===== src/rtl/fetch_stage.sv =====
// Instruction-fetch front end: owns the PC, drives instruction memory and
// fills the IF/ID register, with load-use stalls and memory-stage redirects.
module fetch_stage #(
    parameter int unsigned        PC_W     = 32,
    parameter int unsigned        INSTR_W  = 32,
    parameter logic [PC_W-1:0]    RESET_PC = '0,
    parameter int unsigned        PC_STEP  = 4,
    parameter logic [INSTR_W-1:0] NOP_WORD = '0
) (
    input  logic               clk,
    input  logic               rst,
    input  logic               stall_i,
    input  logic               jmp_i,
    input  logic [PC_W-1:0]    jmp_target_i,
    output logic [PC_W-1:0]    imem_addr_o,
    input  logic [INSTR_W-1:0] imem_data_i,
    output logic [INSTR_W-1:0] if_instr_o,
    output logic [PC_W-1:0]    if_pc_o,
    output logic               if_valid_o,
    output logic               flush_o,
    output logic [31:0]        fetch_count_o
);

    typedef enum logic [1:0] {
        BOOT = 2'b00,
        RUN  = 2'b01
    } state_t;

    localparam logic [PC_W-1:0] STEP = PC_W'(PC_STEP);

    state_t              state_r;
    logic [PC_W-1:0]     pc_r;
    logic [INSTR_W-1:0]  instr_r;
    logic [PC_W-1:0]     if_pc_r;
    logic                valid_r;
    logic                flush_r;
    logic [31:0]         count_r;

    // Fetch FSM: PC, IF/ID register, flush pulse and delivered-instruction count.
    always_ff @(posedge clk) begin
        if (!rst) begin
            state_r <= BOOT;
            pc_r    <= RESET_PC;
            instr_r <= NOP_WORD;
            if_pc_r <= '0;
            valid_r <= 1'b0;
            flush_r <= 1'b0;
            count_r <= 32'd0;
        end else begin
            case (state_r)
                BOOT: begin
                    // Stall and jump are ignored here so the reset vector is always fetched.
                    instr_r <= imem_data_i;
                    if_pc_r <= pc_r;
                    valid_r <= 1'b1;
                    flush_r <= 1'b0;
                    pc_r    <= pc_r + STEP;
                    count_r <= count_r + 32'd1;
                    state_r <= RUN;
                end
                RUN: begin
                    if (jmp_i) begin
                        // The word at the current PC is wrong-path; emit a bubble instead.
                        pc_r    <= jmp_target_i;
                        instr_r <= NOP_WORD;
                        valid_r <= 1'b0;
                        flush_r <= 1'b1;
                    end else if (stall_i) begin
                        flush_r <= 1'b0;
                    end else begin
                        instr_r <= imem_data_i;
                        if_pc_r <= pc_r;
                        valid_r <= 1'b1;
                        flush_r <= 1'b0;
                        pc_r    <= pc_r + STEP;
                        count_r <= count_r + 32'd1;
                    end
                    state_r <= RUN;
                end
                default: begin
                    flush_r <= 1'b0;
                    state_r <= BOOT;
                end
            endcase
        end
    end

    assign imem_addr_o   = pc_r;
    assign if_instr_o    = instr_r;
    assign if_pc_o       = if_pc_r;
    assign if_valid_o    = valid_r;
    assign flush_o       = flush_r;
    assign fetch_count_o = count_r;

endmodule


===== config.mk =====
export PLATFORM = ihp-sg13g2
export DESIGN_NAME = fetch_stage
export DESIGN_NICKNAME = d
export VERILOG_FILES = /design/src/rtl/fetch_stage.sv
export SDC_FILE = /design/constraint.sdc
export NUM_CORES = 1
export LEC_CHECK = 0
export ABC_AREA = 1
export BUFFER_PORTS_ARGS = -buffer_cell sg13g2_buf_4
export CAP_MARGIN = 10
export CORE_UTILIZATION = 45
export DETAILED_ROUTE_END_ITERATION = 8
export PLACE_DENSITY = 0.75
export SYNTH_ARGS = -nofsm -noshare
export SYNTH_HDL_FRONTEND = slang
export SYNTH_SLANG_ARGS = --single-unit
export TNS_END_PERCENT = 50

===== constraint.sdc =====
create_clock -name clk -period 2.4 [get_ports clk]
set_clock_uncertainty 0.05 [all_clocks]
set_input_delay 0 -clock clk [delete_from_list [all_inputs] [get_ports clk]]
set_output_delay 0 -clock clk [all_outputs]
set_load 0.1 [all_outputs]

# Word level (Yosys, flattened, before mapping)
# Index checks and enable logic that the tools add are counted.
# totals
regBits	132
wordCells	36
inputBits	68
output_inout_bits	130
# op_classes
n_addsub	2
n_mux	17
n_eq_ne	4
n_reduce_logical	6
# op_table
op	n
two-way mux 32 bit	8
case mux 32 bit (2 select lines)	4
adder 32 x 1 -> 32 bit, second input constant	1
adder 32 x 3 -> 32 bit, second input constant	1
two-way mux 1 bit	4
!= test 2 bit, second input constant	2
AND reduction 2 bit	2
!= test 3 bit, second input constant	1
AND reduction 3 bit	1
equality test 2 x 1 -> 1 bit, second input constant	1
zero test 2 bit	1
case mux 1 bit (2 select lines)	1
nonzero test 2 bit	1
OR reduction 2 bit	1

# Depth between registers and ports, before layout
# depth
depth_word	4
depth_mapped	23

# Worst setup path before layout
# OpenSTA, ideal clock, no wires.
# synth_timing
path_kind	register to register
from	register pc_r[3], in the netlist imem_addr_o[3]
to	register pc_r[31], in the netlist imem_addr_o[31]
setup_time_ns	0.124
stages_incl_launch_ff	20
arrival_ns	2.579
path_slack_ns	-0.353
path_buffers	3
path_cell_list	dfrbpq_1 nand2_2 nor3_2 nand4_1 nor3_2 nand4_1 buf_4 nor3_2 nand4_1 buf_4 nor3_2 nand3_1 nor3_2 nand3_1 buf_4 nor3_2 nand2_2 nand2_1 nand3_1 a21oi_2
# synth_between
elab_chain_cells	4
# synth_rtl
item	line	rtl
start: declaration	32	logic [PC_W-1:0] pc_r;
start signal: assignment	57	pc_r <= pc_r + STEP;
start signal: assignment	64	pc_r <= jmp_target_i;
start signal: assignment	75	pc_r <= pc_r + STEP;
adder 32 x 3 -> 32 bit *	57, 75	
two-way mux 32 bit	68	end else if (stall_i) begin
two-way mux 32 bit	62	if (jmp_i) begin
case mux 32 bit (2 select lines) *	50	case (state_r)
# Mark *: on every way between the ends. The rest lies on a longest branch, timed or not. The select of a mux whose other input is x is not followed.
# A chain may end at the register's enable or synchronous reset.

# Final worst setup path
# layout_timing
from	register state_r[0]
to	register count_r[31], in the netlist fetch_count_o[31]
# layout_between
elab_chain_cells	3
elab_cells_between_ends	7
cone_classes	eq/ne: 3; mux: 1; reduce/logical: 3
# layout_rtl
item	line	rtl
start: declaration	31	state_t state_r;
start signal: assignment	42	state_r <= BOOT;
start signal: assignment	59	state_r <= RUN;
start signal: assignment	78	state_r <= RUN;
equality test 2 x 1 -> 1 bit or zero test 2 bit (tied branches)	50	
!= test 2 bit (no source line) or nonzero test 2 bit (tied branches)	-	
AND reduction 3 bit (no source line)	-	
end signal: assignment	58	count_r <= count_r + 32'd1;
end signal: assignment	76	count_r <= count_r + 32'd1;
end: declaration	37	logic [31:0] count_r;
# Several ways; a longest one is shown, not always the timed one.

==> results.json <==
{
  "numPortBuffers": 197,
  "first_iter_violations": 438,
  "synth.cell_area_um2": 11000,
  "drive_gt1_frac": 0.238,
  "grt_pass1_vias": 6301,
  "path_class": "flip-flop to flip-flop",
  "drtPass1Iterations": 4,
  "p_total_mw": 6.82,
  "required_ns": 2.59,
  "n_fill_cell": 1061,
  "ys_ff_latch": 131,
  "max_stage_delay_ns": 0.18,
  "via_per_inst": 5.36,
  "fmax_mhz": 448,
  "crit_path_start_kind": "flip-flop",
  "worstMarginPinSlew_ns": 0.238,
  "hold_violations": 0,
  "end_kind": "flip-flop",
  "die_w_um": 192,
  "ys.warnings.count": 1,
  "nWellTaps": 0,
  "postSynthAreaPerCell_um2": 16.3,
  "grt_max_degree": 17,
  "finalCritPeriodShare": 0.930,
  "cts.sinks": 131,
  "crit_chain": "nand2_2 -> inv_2 -> nor2_2 -> nand2_2 -> nor4_2 -> and2_2 -> nand3_1 -> nor2_2 -> inv_1 -> nor2_2 -> inv_1 -> nor2_2 -> inv_1 -> nor2_2 -> inv_1 -> nor2_2 -> inv_1 -> nor3_2 -> nand3_1 -> inv_1 -> o21ai_1 -> a21oi_1",
  "status": "complete, but fails checks",
  "p_leak_nw": 558,
  "violations": "fanout limit",
  "min_period_ns": 2.23,
  "ir_worst_vdd_mv": 7.61,
  "fin_area_um2": 17800,
  "dr_total_vias": 6240,
  "maxUsedRoutingLayer": "Metal4",
  "max-cap-violations": 0,
  "postRouteWirelength_um": 28700,
  "start_util": 0.456,
  "synth_cells": 676,
  "critPathMaxFanout": 7,
  "slew_violations": 0,
  "wire_per_inst_um": 24.6,
  "yosysSeqAreaShare": 0.582,
  "ios": 198,
  "layout_common_cells": "buf_4, tiehi, dfrbpq_1",
  "diodes": 0,
  "antenna_found_initial": 0,
  "cts.clk_slew.worst_paths_ns": 0.02,
  "cts_max_level": 5,
  "cp_data_arrival_time_ns": 2.42,
  "powerDensity_nw_per_um2": 382,
  "clock-root-buffer": "buf_8",
  "synth.distinct_cells": 26,
  "grtUsageTotal": 0.106,
  "dpl.hpwl_um": 21000,
  "comb_power_share": 0.129,
  "relSlewSlack": 0.905,
  "tritoncts": "done",
  "rows": 41,
  "final_common_cell": "buf_4",
  "grt_pass1_wl_um": 43700,
  "core_um2": 24200,
  "cts_inserted_buffers": 49,
  "setup_viol": 0,
  "dieHeight_um": 192,
  "nets": 1229,
  "dr_wl_metal3_um": 11000,
  "place_congestion": 0.516,
  "die-area_um2": 36700,
  "drc": 0,
  "clock_latency_ns": 0.37,
  "hold_class": "input port to flip-flop",
  "dpl_cell_area_um2": 15000,
  "antenna_left": 0,
  "pwr-share-clk": 0.409,
  "p_int_mw": 5.36,
  "crit_slowest_cell": "dfrbpq_1",
  "clk_path_buf_depth": 3,
  "synthToLayoutAreaGrowth_pct": 61.7,
  "route.metal4.wl_um": 1720,
  "timing.setup.tns_ns": 0,
  "sequentialPowerShare": 0.461,
  "power.share.switching": 0.213,
  "drv_fanout": 1,
  "rsz0062_at_grt": "true",
  "postLayoutCoreUtil": 0.738,
  "wl_metal2_um": 16000,
  "power.switching_mw": 1.45,
  "grt_overflow": 0
}
power by group through the flow:
stage	registers [mW]	logic [mW]	clock network [mW]
finish	3.14	0.881	2.79
detailed placement	3.17	0.790	0
floorplan	3.51	0.170	0
global route	3.15	0.931	2.93
global placement	3.16	0.785	0
CTS	3.14	0.873	2.81
flip-flops by register name, summed over array words and instances, names as in the netlist:
signal,flops
fetch_count_o,32
flush_o,1
if_instr_o,32
if_pc_o,32
if_valid_o,1
imem_addr_o,32
state_r,1
metal layers:
metal | up-vias | track usage
Metal3 | 198 | 0.145
Metal5 | - | 0
Metal2 | 2788 | 0.283
Metal4 | 0 | 0.0102
Metal1 | 3254 | -
final timing paths:
check | from | end | slack, ns | cells after the start
max reg2reg | state_r[0]$_SDFF_PN0_ | fetch_count_o[31]$_SDFFE_PN0P_ | 0.17 | 22
min reg2reg | fetch_count_o[31]$_SDFFE_PN0P_ | fetch_count_o[31]$_SDFFE_PN0P_ | 0.24 | 1
min | rst | state_r[0]$_SDFF_PN0_ | 0.09 | 2
max | state_r[0]$_SDFF_PN0_ | fetch_count_o[31]$_SDFFE_PN0P_ | 0.17 | 22
stage by stage:
| step | hold WS, ns | instances | worst slack, ns |
|---|---|---|---|
| floorplan | -0.0178 | 806 | -0.174 |
| global placement | 0.0768 | 1024 | 0.128 |
| detailed placement | 0.0731 | 1024 | 0.0279 |
| CTS | 0.0740 | 1153 | 0.0393 |
| global route | 0.0659 | 1164 | -0.0277 |
| finish | 0.0857 | 1164 | 0.168 |
kinds of logic (layout without fill, tap and decap cells):
logic type,Yosys count,in the layout,synth area share
other cells,1,131,0.000658
simple gates,218,218,0.165
flops,131,131,0.582
buf+inv,122,480,0.0709
xor+xnor,3,3,0.00395
compound gates,201,201,0.178
what timing repair did:
action | CTS | global route
hold buffers | 75 | 0
setup buffers | 0 | 11
gates resized for setup | 1 | 10
pin swaps | 0 | 3
endpoints found under the setup margin | 1 | 11
endpoints found under the hold margin | 76 | 0
synth_stat cells (all sizes together):
| cell | count | area (um2) |
|---|---|---|
| a221oi | 9 | 131 |
| nor2b | 5 | 45.4 |
| nor4 | 2 | 32.7 |
| nor3 | 36 | 370 |
| o21ai | 69 | 626 |
| a22oi | 41 | 445 |
| tiehi | 1 | 7.26 |
| nand4 | 9 | 98.0 |
| nor2 | 92 | 671 |
| a21o | 2 | 25.4 |
| nand3 | 19 | 172 |
| and3 | 2 | 25.4 |
| buf | 43 | 348 |
| nand2 | 50 | 374 |
| and2 | 3 | 27.2 |
| a21oi | 80 | 737 |
| inv | 79 | 434 |
| xnor2 | 3 | 43.5 |
| dfrbpq | 131 | 6420 |
critical path, delay by kind of cell, from the launching register on:
family,cells,cell delay (ns)
DFF,1,0.18
buffers and inverters,7,0.44
AOI/OAI and AO/OA,2,0.12
and+or+nand+nor,13,1.31
layout make-up:
cell class	count	area (um2)	area share
clock inverters	3	16.3	0.000915
repair buffers	347	4630	0.260
inverters	79	434	0.0243
clock buffers	51	1520	0.0851
tie cells	131	951	0.0533
flip-flops and latches	131	6430	0.360
multi-input cells	422	3860	0.217
No activity file was read; power rests on OpenSTA's default activity.
